===== config.mk =====
export PLATFORM = asap7
export DESIGN_NAME = xbar_rsp_buffer
export DESIGN_NICKNAME = d
export VERILOG_FILES = /design/src/rtl/mpc_types.sv /design/src/rtl/xbar_rsp_fifo.sv /design/src/rtl/xbar_rsp_buffer.sv
export SDC_FILE = /design/constraint.sdc
export NUM_CORES = 1
export LEC_CHECK = 0
export BUFFER_PORTS_ARGS = -buffer_cell BUFx2_ASAP7_75t_R
export CORE_MARGIN = 2
export CORE_UTILIZATION = 56
export CORNER = BC
export CTS_CLUSTER_DIAMETER = 10
export CTS_CLUSTER_SIZE = 10
export DETAILED_ROUTE_END_ITERATION = 8
export GPL_ROUTABILITY_DRIVEN = 0
export HOLD_SLACK_MARGIN = 12.0
export PLACE_DENSITY = 0.82
export SYNTH_ARGS = -nofsm -noshare
export SYNTH_HDL_FRONTEND = slang
export SYNTH_SLANG_ARGS = --single-unit

===== constraint.sdc =====
# times in ps, capacitances in fF
create_clock -name clk -period 620 [get_ports clk]
set_input_delay 62 -clock clk [delete_from_list [all_inputs] [get_ports clk]]
set_output_delay 62 -clock clk [all_outputs]
set_load 1 [all_outputs]

===== src/rtl/mpc_types.sv =====
// Shared types and constants for the memory-port crossbar.
// Bank/channel counts and the request/response payload formats live here.
package mpc_types;

    localparam int unsigned NUM_BANKS    = 4;
    localparam int unsigned NUM_CHANNELS = 3;
    localparam int unsigned BANK_W       = $clog2(NUM_BANKS);

    typedef struct packed {
        logic [7:0] id;
        logic       en;
    } mpc_cfg_t;

    typedef struct packed {
        logic        we;
        logic [15:0] addr;
        logic [31:0] wdata;
    } channel_req_t;

    typedef struct packed {
        logic [3:0]  src;
        logic [31:0] data;
    } channel_rsp_t;

    // Keeps only the lowest set bit, so a multi-hot destination becomes one-hot.
    function automatic logic [NUM_CHANNELS-1:0] lowest_set(input logic [NUM_CHANNELS-1:0] v);
        return v & (~v + NUM_CHANNELS'(1));
    endfunction

endpackage


===== src/rtl/xbar_rsp_fifo.sv =====
// One bank response FIFO: payload plus one-hot destination per entry.
// Pointers carry an extra wrap bit so full and empty are told apart by the MSB.
module xbar_rsp_fifo
    import mpc_types::*;
#(
    parameter int unsigned DEPTH = 4
) (
    input  logic                    clk,
    input  logic                    rst_n,
    input  logic                    push_i,
    input  channel_rsp_t            push_data_i,
    input  logic [NUM_CHANNELS-1:0] push_dest_i,
    input  logic                    pop_i,
    output channel_rsp_t            head_data_o,
    output logic [NUM_CHANNELS-1:0] head_dest_o,
    output logic                    full_o,
    output logic                    empty_o
);

    localparam int unsigned AW = $clog2(DEPTH);

    channel_rsp_t            mem_data_q [DEPTH];
    logic [NUM_CHANNELS-1:0] mem_dest_q [DEPTH];
    logic [AW:0]             wr_ptr_q, wr_ptr_d;
    logic [AW:0]             rd_ptr_q, rd_ptr_d;
    logic                    do_push, do_pop;

    assign empty_o = (wr_ptr_q == rd_ptr_q);
    assign full_o  = (wr_ptr_q[AW] != rd_ptr_q[AW]) &&
                     (wr_ptr_q[AW-1:0] == rd_ptr_q[AW-1:0]);
    assign do_push = push_i & ~full_o;
    assign do_pop  = pop_i & ~empty_o;

    assign head_data_o = mem_data_q[rd_ptr_q[AW-1:0]];
    assign head_dest_o = mem_dest_q[rd_ptr_q[AW-1:0]];

    always_comb begin
        wr_ptr_d = wr_ptr_q;
        rd_ptr_d = rd_ptr_q;
        if (do_push) wr_ptr_d = wr_ptr_q + (AW+1)'(1);
        if (do_pop)  rd_ptr_d = rd_ptr_q + (AW+1)'(1);
    end

    always_ff @(posedge clk) begin
        if (!rst_n) begin
            wr_ptr_q <= '0;
            rd_ptr_q <= '0;
        end else begin
            wr_ptr_q <= wr_ptr_d;
            rd_ptr_q <= rd_ptr_d;
        end
    end

    // Storage is not reset; resetting the pointers is enough to drop every entry.
    always_ff @(posedge clk) begin
        if (do_push) begin
            mem_data_q[wr_ptr_q[AW-1:0]] <= push_data_i;
            mem_dest_q[wr_ptr_q[AW-1:0]] <= push_dest_i;
        end
    end

endmodule


===== src/rtl/xbar_rsp_buffer.sv =====
// Buffers bank responses per bank and routes FIFO heads to channels
// through per-channel round-robin arbiters with stall-stable grants.
module xbar_rsp_buffer
    import mpc_types::*;
#(
    parameter mpc_cfg_t    Cfg   = '0,
    parameter int unsigned DEPTH = 4
) (
    input  logic         clk,
    input  logic         rst_n,
    input  logic         d_bank_0_rsp_valid,
    output logic         d_bank_0_rsp_ready,
    input  channel_rsp_t d_bank_0_rsp,
    input  logic [2:0]   d_bank_0_rsp_ch_1hot_id,
    input  logic         d_bank_1_rsp_valid,
    output logic         d_bank_1_rsp_ready,
    input  channel_rsp_t d_bank_1_rsp,
    input  logic [2:0]   d_bank_1_rsp_ch_1hot_id,
    input  logic         d_bank_2_rsp_valid,
    output logic         d_bank_2_rsp_ready,
    input  channel_rsp_t d_bank_2_rsp,
    input  logic [2:0]   d_bank_2_rsp_ch_1hot_id,
    input  logic         d_bank_3_rsp_valid,
    output logic         d_bank_3_rsp_ready,
    input  channel_rsp_t d_bank_3_rsp,
    input  logic [2:0]   d_bank_3_rsp_ch_1hot_id,
    output logic         u_channel_0_rsp_valid,
    input  logic         u_channel_0_rsp_ready,
    output channel_rsp_t u_channel_0_rsp,
    output logic         u_channel_1_rsp_valid,
    input  logic         u_channel_1_rsp_ready,
    output channel_rsp_t u_channel_1_rsp,
    output logic         u_channel_2_rsp_valid,
    input  logic         u_channel_2_rsp_ready,
    output channel_rsp_t u_channel_2_rsp
);

    logic cfg_unused;
    assign cfg_unused = ^Cfg;

    logic [NUM_BANKS-1:0]    bank_valid, bank_ready, fifo_push, fifo_pop, fifo_full, fifo_empty;
    channel_rsp_t            bank_data [NUM_BANKS];
    channel_rsp_t            head_data [NUM_BANKS];
    logic [NUM_CHANNELS-1:0] bank_dest [NUM_BANKS];
    logic [NUM_CHANNELS-1:0] head_dest [NUM_BANKS];

    logic [NUM_CHANNELS-1:0] ch_ready, ch_valid, ch_hs;
    channel_rsp_t            ch_data  [NUM_CHANNELS];
    logic [BANK_W-1:0]       ch_grant [NUM_CHANNELS];

    assign bank_valid = {d_bank_3_rsp_valid, d_bank_2_rsp_valid, d_bank_1_rsp_valid, d_bank_0_rsp_valid};
    assign bank_data[0] = d_bank_0_rsp;
    assign bank_data[1] = d_bank_1_rsp;
    assign bank_data[2] = d_bank_2_rsp;
    assign bank_data[3] = d_bank_3_rsp;
    assign bank_dest[0] = d_bank_0_rsp_ch_1hot_id;
    assign bank_dest[1] = d_bank_1_rsp_ch_1hot_id;
    assign bank_dest[2] = d_bank_2_rsp_ch_1hot_id;
    assign bank_dest[3] = d_bank_3_rsp_ch_1hot_id;
    assign {d_bank_3_rsp_ready, d_bank_2_rsp_ready, d_bank_1_rsp_ready, d_bank_0_rsp_ready} = bank_ready;

    assign ch_ready = {u_channel_2_rsp_ready, u_channel_1_rsp_ready, u_channel_0_rsp_ready};
    assign {u_channel_2_rsp_valid, u_channel_1_rsp_valid, u_channel_0_rsp_valid} = ch_valid;
    assign u_channel_0_rsp = ch_data[0];
    assign u_channel_1_rsp = ch_data[1];
    assign u_channel_2_rsp = ch_data[2];

    for (genvar gi = 0; gi < NUM_BANKS; gi++) begin : g_bank
        // Destination 000 is handshaked but never written.
        assign bank_ready[gi] = rst_n & ~fifo_full[gi];
        assign fifo_push[gi]  = bank_valid[gi] & bank_ready[gi] & (|bank_dest[gi]);

        xbar_rsp_fifo #(.DEPTH(DEPTH)) u_fifo (
            .clk         (clk),
            .rst_n       (rst_n),
            .push_i      (fifo_push[gi]),
            .push_data_i (bank_data[gi]),
            .push_dest_i (lowest_set(bank_dest[gi])),
            .pop_i       (fifo_pop[gi]),
            .head_data_o (head_data[gi]),
            .head_dest_o (head_dest[gi]),
            .full_o      (fifo_full[gi]),
            .empty_o     (fifo_empty[gi])
        );
    end

    for (genvar gi = 0; gi < NUM_CHANNELS; gi++) begin : g_chan
        logic [NUM_BANKS-1:0] req;
        logic [BANK_W-1:0]    rr_q, rr_d, lock_idx_q, grant, idx;
        logic                 lock_q, lock_d, found, valid, hs;

        always_comb begin
            req = '0;
            for (int b = 0; b < NUM_BANKS; b++) begin
                req[b] = ~fifo_empty[b] & head_dest[b][gi];
            end
        end

        // A stalled grant is locked so a newly arriving higher-priority bank cannot steal it.
        always_comb begin
            grant = rr_q;
            idx   = '0;
            found = 1'b0;
            for (int k = 0; k < NUM_BANKS; k++) begin
                idx = rr_q + BANK_W'(k);
                if (!found && req[idx]) begin
                    grant = idx;
                    found = 1'b1;
                end
            end
            if (lock_q) grant = lock_idx_q;
        end

        assign valid  = rst_n & (|req);
        assign hs     = valid & ch_ready[gi];
        assign rr_d   = hs ? grant + BANK_W'(1) : rr_q;
        assign lock_d = valid & ~ch_ready[gi];

        always_ff @(posedge clk) begin
            if (!rst_n) begin
                rr_q       <= '0;
                lock_q     <= 1'b0;
                lock_idx_q <= '0;
            end else begin
                rr_q       <= rr_d;
                lock_q     <= lock_d;
                lock_idx_q <= grant;
            end
        end

        assign ch_valid[gi] = valid;
        assign ch_hs[gi]    = hs;
        assign ch_grant[gi] = grant;
        assign ch_data[gi]  = valid ? head_data[grant] : '0;
    end

    // A one-hot head requests a single channel, so each FIFO sees at most one pop.
    always_comb begin
        fifo_pop = '0;
        for (int b = 0; b < NUM_BANKS; b++) begin
            for (int m = 0; m < NUM_CHANNELS; m++) begin
                if (ch_hs[m] && ch_grant[m] == BANK_W'(b)) fifo_pop[b] = 1'b1;
            end
        end
    end

endmodule


; Word level (Yosys, flattened, before mapping)
; Memory sizes are Yosys's and may differ from the RTL's. A register that Yosys moved wholly into a read port is not among the register bits.
; Cells that the tools add are included.
[op_classes]
addsub = 24
magnitude_cmp = 15
eq_ne = 21
muxes = 93
n_bitwise = 63
reduce_logical = 44
[ops]
columns = cell, count
row1 = $mux W36, 9
row2 = $bmux W36 S2, 3
row3 = $mux W2, 28
row4 = $and A1 B1 Y1, 41
row5 = $mux W1, 41
row6 = $add A3 B1 Y3 const B, 12
row7 = $lt A2 B3 Y1 const B, 12
row8 = $logic_and A1 B1 Y1, 25
row9 = $bmux W1 S2, 12
row10 = $add A2 B1 Y2 const B, 6
row11 = $add A2 B2 Y2 const B, 6
row12 = $and A3 B3 Y3, 4
row13 = $eq A2 B2 Y1 const B, 6
row14 = $eq A3 B3 Y1, 4
row15 = $not A3 Y3, 4
row16 = $reduce_or A3 Y1, 4
row17 = $reduce_or A4 Y1, 3
row18 = $not A1 Y1, 11
row19 = $ge A3 B3 Y1 const B, 3
row20 = $logic_not A1 Y1, 9
row21 = $not A2 Y3, 3
row22 = $eq A2 B2 Y1, 4
row23 = $eq A2 B1 Y1 const B, 3
row24 = $logic_not A2 Y1, 3
row25 = $ne A1 B1 Y1, 4
[totals]
ff_bits = 39
ramBits = 624
input_bits = 165
out_inout_bits = 115
memories = 8
[mem_list]
columns = name, words, width, read_ports, rd_clocked_by_memory_dff, wr, line
row1 = g_bank[0].u_fifo.mem_data_q, 4, 36, 1, 1, 1, xbar_rsp_fifo.sv:22  ; channel_rsp_t mem_data_q [DEPTH];
row2 = g_bank[1].u_fifo.mem_data_q, 4, 36, 1, 1, 1, xbar_rsp_fifo.sv:22
row3 = g_bank[2].u_fifo.mem_data_q, 4, 36, 1, 1, 1, xbar_rsp_fifo.sv:22
row4 = g_bank[3].u_fifo.mem_data_q, 4, 36, 1, 1, 1, xbar_rsp_fifo.sv:22
row5 = g_bank[0].u_fifo.mem_dest_q, 4, 3, 1, 1, 1, xbar_rsp_fifo.sv:23  ; logic [NUM_CHANNELS-1:0] mem_dest_q [DEPTH];
row6 = g_bank[1].u_fifo.mem_dest_q, 4, 3, 1, 1, 1, xbar_rsp_fifo.sv:23
row7 = +2 memories, --, --, --, --, --, --

; Longest topological paths before layout
; Gate-level depths: netlist of run 1.
[logic_depth]
ltp_word = 24
mapped_depth = 13
depth_no_buf = 10

; Modules after synthesis
; A second synthesis of run 1 with hierarchy kept.
[hier_totals]
cells_unflattened = 4787
hier_area_um2 = 565.806
[by_module_without_submodules]
columns = mod, instances, cells_per_inst, area_per_inst_um2
row1 = xbar_rsp_fifo at g_bank[0].u_fifo ..., 3, 898, 110.152
row2 = xbar_rsp_buffer, 1, 1180, 119.366
row3 = xbar_rsp_fifo at g_bank[3].u_fifo, 1, 913, 115.984

; Worst setup path before layout of run 1
; No wires, ideal clock.
[synth_path]
kind = register to output
startpoint = register g_bank[2].u_fifo.wr_ptr_q[1]
endpoint = output port u_channel_1_rsp[10] in the netlist's numbering
arrival_ps = 291.1
t_required_ps = 558.0
setup_slack_ps = 266.9
stages_incl_launch_ff = 13
path_cell_list = DFFHQNx1 > XNOR2x2 > NAND3x2 > OA21x2 > BUFx6f > AO221x1 > AO221x1 > OA21x2 > AND2x2 > BUFx2 > BUFx3 > AO22x1 > OA21x2
[synth_rtl]
columns = element, line
row1 = from (decl), xbar_rsp_fifo.sv:24  ; logic [AW:0] wr_ptr_q, wr_ptr_d;
row2 = from (signal assigned), xbar_rsp_fifo.sv:49  ; wr_ptr_q <= wr_ptr_d;
row3 = to (decl), xbar_rsp_buffer.sv:32  ; output channel_rsp_t u_channel_1_rsp,

==> results of run 1 <==
routing by layer:
layer	vias up	share of wire
M1	13986	-
M2	19240	0.34
M3	2710	0.46
M4	409	0.15
M5	4	0.047
M6	0	0.000080
M7	-	0
how the worst max path moves through the flow:
stage,end,slack (ps),cells past startpoint
CTS,u_channel_2_rsp[8],45,11
finish,u_channel_2_rsp[17],25,11
floorplan,u_channel_1_rsp[10],267,12
global placement,u_channel_2_rsp[0],131,11
detailed placement,u_channel_2_rsp[4],129,11
global route,u_channel_2_rsp[17],24,11
worst max-delay path: stages (launching register included):
cell      delay, ps
DFFHQNx1         77
INVx1            13
BUFx3            35
OA211x2          45
OA21x2           26
OR3x1            22
AO32x1           24
OA22x2           30
NOR2x1           90
AO22x1           36
OA21x2           18
BUFx2            14
logic make-up (layout without fill, tap and decap cells):
| kind of cell | count (synthesis) | after routing | synth area share |
|---|---|---|---|
| and+or+nand+nor | 1105 | 1105 | 0.2010 |
| DFF | 671 | 671 | 0.4026 |
| AOI/OAI and AO/OA | 1505 | 1505 | 0.3092 |
| buffers and inverters | 659 | 1045 | 0.07849 |
| xor gates and xnor gates | 26 | 26 | 0.008701 |
flip-flops by register name, indices dropped and copies added, names as in the netlist, named ones only:
name / cells
g_bank.u_fifo.mem_data_q: 576
g_chan.lock_q: 3
g_bank.u_fifo.wr_ptr_q: 12
g_bank.u_fifo.mem_dest_q: 48
g_chan.lock_idx_q: 6
g_chan.rr_q: 6
g_bank.u_fifo.rd_ptr_q: 12
synth_stat cells (all sizes together):
cell / instances
INV: 355
XOR2: 1
OA22: 1
AOI211: 1
OR2: 31
AOI22: 1
OR3: 13
OA21: 138
NOR3: 2
AOI21: 9
OR4: 4
OA33: 2
AO221: 9
XNOR2: 25
AO32: 3
NAND2: 188
OA211: 203
OR5: 1
NAND3: 5
DFFHQN: 671
AND2: 125
AO33: 2
OA31: 2
AOI221: 3
AO21: 928
BUF: 304
OAI21: 11
NOR2: 701
AND3: 35
AO22: 192
placed cells by master (no fill, tap or decap), types with 13 or more instances in the layout:
cell and instances:
BUFx3 20, XNOR2x2 21, AND2x2 125, OR2x2 31, AO21x1 925, OR3x1 13, AO22x1 192, DFFHQNx1 667
BUFx16f 68, OA211x2 203, AND3x2 14, INVx1 355, BUFx2 574, NOR2x1 701, OA21x2 138, AND3x1 21
NAND2x1 188
timing repair:
| action | in CTS | in global routing |
|---|---|---|
| hold endpoints to repair | 579 | 0 |
| hold buffers | 274 | 0 |
| gates resized for setup | 0 | 0 |
| setup buffers | 0 | 0 |
where the power goes:
| part | total (µW) | switching [µW] | internal, µW |
|---|---|---|---|
| registers | 2700 | 336 | 2370 |
| clock network | 1820 | 696 | 1120 |
| logic | 1610 | 732 | 881 |
through the flow:
stage               std cells  area (µm²)    util
floorplan                3966       486.0       -
global placement         4244       495.4  0.5783
detailed placement       4244       495.4  0.5783
CTS                      4623       541.7  0.6324
global route             4623       541.7  0.6324
finish                   4623       541.7  0.6324
layout make-up:
class,instances,area (µm²),area share
inverter,355,15.53,0.02866
timing repair buffer,585,43.81,0.08088
sequential,671,195.8,0.3614
clock inverter,6,1.312,0.002422
tap,271,7.902,0.01459
clock buffer,99,25.03,0.04621
multi-input combinational,2636,252.4,0.4658
==> key figures, run 1 <==
Logic synthesis
  • Cells taking the most area after synthesis: DFFHQNx1, AO21x1, NOR2x1, AO22x1, OA211x2
  • Register bit total from synthesis: 671
  • Post-Syn Area: 486.0 µm²
  • Area leader, netlist: DFFHQNx1
  • Avg Inst Size Synth: 0.1225 µm²
  • Synth top area share: 0.4026
  • Yosys warns: 1
  • Synthesized netlist cell count: between 3,000 and 4,000
  • Synth unique cells: 35
  • Seq/Total Area, Yosys: 0.4026
  • Syn nets: 4,131

Global routing
  • Global Route M3 Usage: 0.2525
  • GR Util M2: 0.2842
  • Gr ovfl total: 0
  • GRT busiest layer: M2
  • Overall routing resource usage: 0.1291
  • First-pass GRT wire length: between 15,000 and 20,000 µm
  • Largest net degree at the start of global routing: 117
  • GR Util M4: 0.05880
  • Vias in the first global route: 31,972

Critical path
  • Worst R2R End: g_bank[3].u_fifo.rd_ptr_q[1]
  • CP startpoint kind: flop
  • CP endpoint kind: output port
  • Critical path arrival: 533 ps
  • Critical Path RT: 558 ps
  • R2r worst-path depth: 11
  • Peak fanout along the critical path: 39
  • Critical path class: reg -> out
  • Worst R2R Setup Slack: 159 ps

Status
  • Failing checks: slew limit
  • Outcome: finished with violations

Floorplan
  • Rows: roughly 110
  • Total die area: 1119 µm²
  • Die Wd: 33.46 µm
  • Ports: 280
  • Core ar.: between 800 and 900 µm²
  • Initial core utilization: 0.5673
  • Die Height: 33.46 µm

Placement
  • Dpl hpwl: between 8000 and 9000 µm
  • I/O Buffers: 279
  • Pre-CTS setup slack: 128.6 ps

STA
  • Slew Limit Fails: 23
  • TNS Setup: 0 ps
  • Final period util: 0.9593
  • Final hold violations: 0
  • Worst Max-Slew Pin Slew: 334.6 ps
  • Maximum clock rate: around 1.7 GHz
  • Setup-failing EPs final: 0
  • Hold WS: 15.89 ps
  • Final Skew: 8.381 ps
  • Period minus WS final: 594.7 ps
  • RSZ-0062 raised after global routing: false
  • Final WS setup: between 20 and 30 ps
  • Rel. slew slack: -0.04561

Clock network
  • Worst-Skew Late Latency: 77 ps
  • Sink Count: roughly 670
  • CTS buffer count: just under 80
  • Root Buffer: BUFx8
  • CTS tree: built
  • Clock Pin Slew Worst Setup and Hold Paths: about 8.6 ps
  • H-tree lvl count: 3
  • Clock Tree Buf Depth: 3

Finish
  • Fillers: about 4,400
  • Share of cells above drive strength 1: 0.2849
  • Final nets: about 4,500
  • Antenna cells: 0
  • Area Overhead vs Synth: 11.48%

Routing
  • DR DRC count: 0
  • Initial DRC Count: 869
  • Total Routed Length: 12,460 µm
  • Wire length on M4: approximately 1900 µm
  • M3 WL: 5728 µm
  • Vias after detailed routing: 36,349
  • Antenna Nets Post-Route: 0
  • First-pass DRT Iterations: 4
  • Post-DR wirelength/cell: 2.694 µm
  • WL M2: 4211 µm
  • Routed vias/inst: about 7.9

Power
  • Peak VDD IR: between 4 and 5 mV
  • Pleak: about 0.34 µW
  • Pwr/cell area: around 11,000 nW/µm²
  • Pwr Total: 6135 µW

Hold path
  • Hold Path Class: in -> reg
  • Hold Path End: g_bank[3].u_fifo.mem_data_q[0][20]
  • WHS Path Cells: 3
  • Worst hold path startpoint: d_bank_3_rsp[20]

Flow run
  • Max-Cap Viols: 0
(Power assumes the default switching activity.)
==> run 2, diff against run 1 <==
PLACE_DENSITY = 0.89   (was 0.82)
==> run 2 against run 1 <==
  * The run now ends clean
  * Maximum frequency grew 2.3%
  * Sequential cell count is the same
  * Setup slack gained 13 ps
  * Routed wire length shrank 0.35%
  * Critical endpoint is now u_channel_1_rsp[12]
  * Largest power group unchanged
==> key figures, run 2 (synthesis gave the netlist of run 1 again) <==
Critical path
  • Largest stage delay, worst path: 68 ps (was 90 ps)
  • Cell Chain, Critical Path: BUFx3 -> OA211x2 -> OA21x2 -> OA21x2 -> OR3x1 -> AO32x1 -> AND2x2 -> AO22x1 -> OA21x2 -> BUFx2 (was INVx1 -> BUFx3 -> OA211x2 -> OA21x2 -> OR3x1 -> AO32x1 -> OA22x2 -> NOR2x1 -> AO22x1 -> OA21x2 -> BUFx2)
  • Critical path's top delay family: compound AO/OA/AOI/OAI gates (unchanged)
  • Peak fanout along the critical path: 30 (was 39)
  • Critical Path RT: 558 ps (about the same)
  • CP max-delay cell: AO32x1 (was NOR2x1)
  • Worst R2R Setup Slack: 175 ps (was 159 ps)
  • CP endpoint kind: output port (unchanged)
  • CP startpoint kind: flop (unchanged)
  • Critical path arrival: 519 ps (was 533 ps)
  • Most frequent CP cell: OA21x2 (unchanged)
  • Critical path class: reg -> out (unchanged)
  • WP buf/inv: 2 (was 3)

Floorplan
  • Initial core utilization: 0.5673 (unchanged)
  • Total die area: 1119 µm² (unchanged)
  • Core ar.: 856.6 µm² (unchanged)
  • Die Wd: 33.46 µm (unchanged)
  • Ports: 280 (unchanged)
  • Die Height: 33.46 µm (unchanged)
  • Rows: 108 (unchanged)

Global routing
  • Largest net degree at the start of global routing: 121 (was 117)
  • Vias in the first global route: 32,140 (was 31,972)
  • First-pass GRT wire length: 18,170 µm (was 18,230 µm)
  • Overall routing resource usage: 0.1286 (was 0.1291)
  • Gr ovfl total: 0 (unchanged)

Power
  • Pint: 4451 µW (was 4371 µW)
  • Sequential Power Share: 0.435 (was 0.441)
  • Switch share: 0.2841 (was 0.2874)
  • Peak VDD IR: 4.555 mV (was 4.268 mV)
  • Pleak: 0.3401 µW (was 0.3394 µW)
  • Clock power frac: 0.306 (was 0.296)
  • Switching power: 1767 µW (was 1763 µW)
  • Pwr/cell area: 11,470 nW/µm² (was 11,320 nW/µm²)
  • Combinational power share: 0.259 (was 0.263)

Routing
  • Max layer used: M6 (unchanged)
  • DR DRC count: 0 (unchanged)
  • Post-DR wirelength/cell: 2.690 µm (was 2.694 µm)
  • First-pass DRT Iterations: 4 (unchanged)
  • Vias after detailed routing: 36,646 (was 36,349)
  • Antenna Nets Post-Route: 0 (unchanged)
  • Routed vias/inst: 7.941 (was 7.863)
  • M3 WL: 5837 µm (was 5728 µm)
  • Initial DRC Count: 925 (was 869)
  • WL M2: 3929 µm (was 4211 µm)
  • Total Routed Length: 12,410 µm (was 12,460 µm)
  • Wire length on M4: 2148 µm (was 1923 µm)

STA
  • Rel. slew slack: 0.1128 (was -0.04561)
  • TNS Setup: 0 ps (unchanged)
  • Final period util: 0.9378 (was 0.9593)
  • RSZ-0062 raised after global routing: false (unchanged)
  • Slew Limit Fails: 0 (was 23)
  • Final Skew: 8.973 ps (was 8.381 ps)
  • Final hold violations: 0 (unchanged)
  • Setup-failing EPs final: 0 (unchanged)
  • Worst Max-Slew Pin Slew: 283.9 ps (was 334.6 ps)
  • Maximum clock rate: 1.720 GHz (was 1.681 GHz)
  • Period minus WS final: 581.4 ps (was 594.7 ps)

Clock network
  • Clock Pin Slew Worst Setup and Hold Paths: 10 ps (was 9 ps)
  • Clock Tree Buf Depth: 3 (unchanged)
  • Root Buffer: BUFx8 (unchanged)
  • Worst-Skew Late Latency: 79 ps (was 77 ps)
  • Post-CTS Setup Bufs: 0 (unchanged)
  • CTS buffer count: 77 (unchanged)
  • Sink Count: 671 (unchanged)
  • H-tree lvl count: 3 (unchanged)
  • CTS tree: built (unchanged)

Status
  • Outcome: completed (was finished with violations)

Placement
  • I/O Buffers: 279 (unchanged)
  • Dpl hpwl: 8585 µm (was 8572 µm)
  • Placed cells: 4,243 (was 4,244)

Finish
  • Final nets: 4,478 (was 4,491)
  • Post-route insts no fill: 4,615 (was 4,623)
  • Max reg flops: 576 (unchanged)
  • Commonest non-fill, non-tap cell in the layout: AO21x1 (unchanged)
  • Leading cell types in the layout, fill and taps excluded: AO21x1, NOR2x1, DFFHQNx1, BUFx2, INVx1 (unchanged)
  • Area Overhead vs Synth: 11.57% (was 11.48%)
  • Antenna cells: 0 (unchanged)
  • Share of cells above drive strength 1: 0.2836 (was 0.2849)

Flow run
  • Max-Cap Viols: 0 (unchanged)

Hold path
  • Hold Path Class: in -> reg (unchanged)
==> run 2: cell types whose count changed in the layout (fill, tap and decap cells not counted), moves of 2 or more <==
cell / before / now
BUFx3: 20 / 22
BUFx6f: 12 / 9
BUFx2: 574 / 564
BUFx16f: 68 / 72
INVx8: 3 / 1
==> run 2: routing by layer <==
layer  GRT usage  vias up
M5       0.03351        8
M6             0        0
M7             0        -
M4       0.06126      370
M1             -    13965
M3        0.2572     2989
M2        0.2767    19314
==> run 2: area by class of cell <==
| cell class | count | area, µm² |
|---|---|---|
| well taps | 271 | 7.902 |
| multi-input cells | 2636 | 252.4 |
| clock buffers | 107 | 27.02 |
| flip-flops and latches | 671 | 195.8 |
| repair buffers | 572 | 42.68 |
| inverters | 355 | 15.53 |
| fillers | 4041 | 314.4 |
| clock inverters | 3 | 0.9040 |
==> run 2: timing repair <==
action | in CTS | in global routing
endpoints found under the hold margin | 579 | 2
hold buffers | 260 | 2
gates resized for setup | 0 | 0
==> run 2: worst paths after layout <==
kind,from,endpoint,depth (start not counted)
worst max-delay path,flop,u_channel_1_rsp[12],10
worst min-delay path,d_bank_2_rsp[29],g_bank[2].u_fifo.mem_data_q[2][29],3
worst max register to register,flop,g_bank[3].u_fifo.rd_ptr_q[1],12
worst min register to register,g_bank[0].u_fifo.mem_data_q[3][25],g_bank[0].u_fifo.mem_data_q[3][25],2
==> run 2: power by group through the flow <==
stage,logic [µW],clock network (µW),registers [µW]
2_1_floorplan,1310,0,2710
3_3_place_gp,1520,0,2730
3_5_place_dp,1540,0,2740
4_1_cts,1590,1900,2710
5_1_grt,1670,1950,2730
6_report,1610,1900,2710
==> run 2: worst min-delay path: stages <==
cell and delay, ps:
BUFx2 11, BUFx2 15, AO21x1 15
==> run 2: through the flow <==
step                      power, µW  hold WS [ps]  worst slack [ps]    util  area, µm²
after global routing           6352         12.20             27.94  0.6329      542.2
final                          6218         15.64             38.59  0.6329      542.2
after floorplan                4024         43.65             266.9       -      486.0
after global placement         4257         44.48             132.2  0.5780      495.2
after CTS                      6194         12.08             42.06  0.6328      542.0
after detailed placement       4279         44.53             127.3  0.5780      495.2
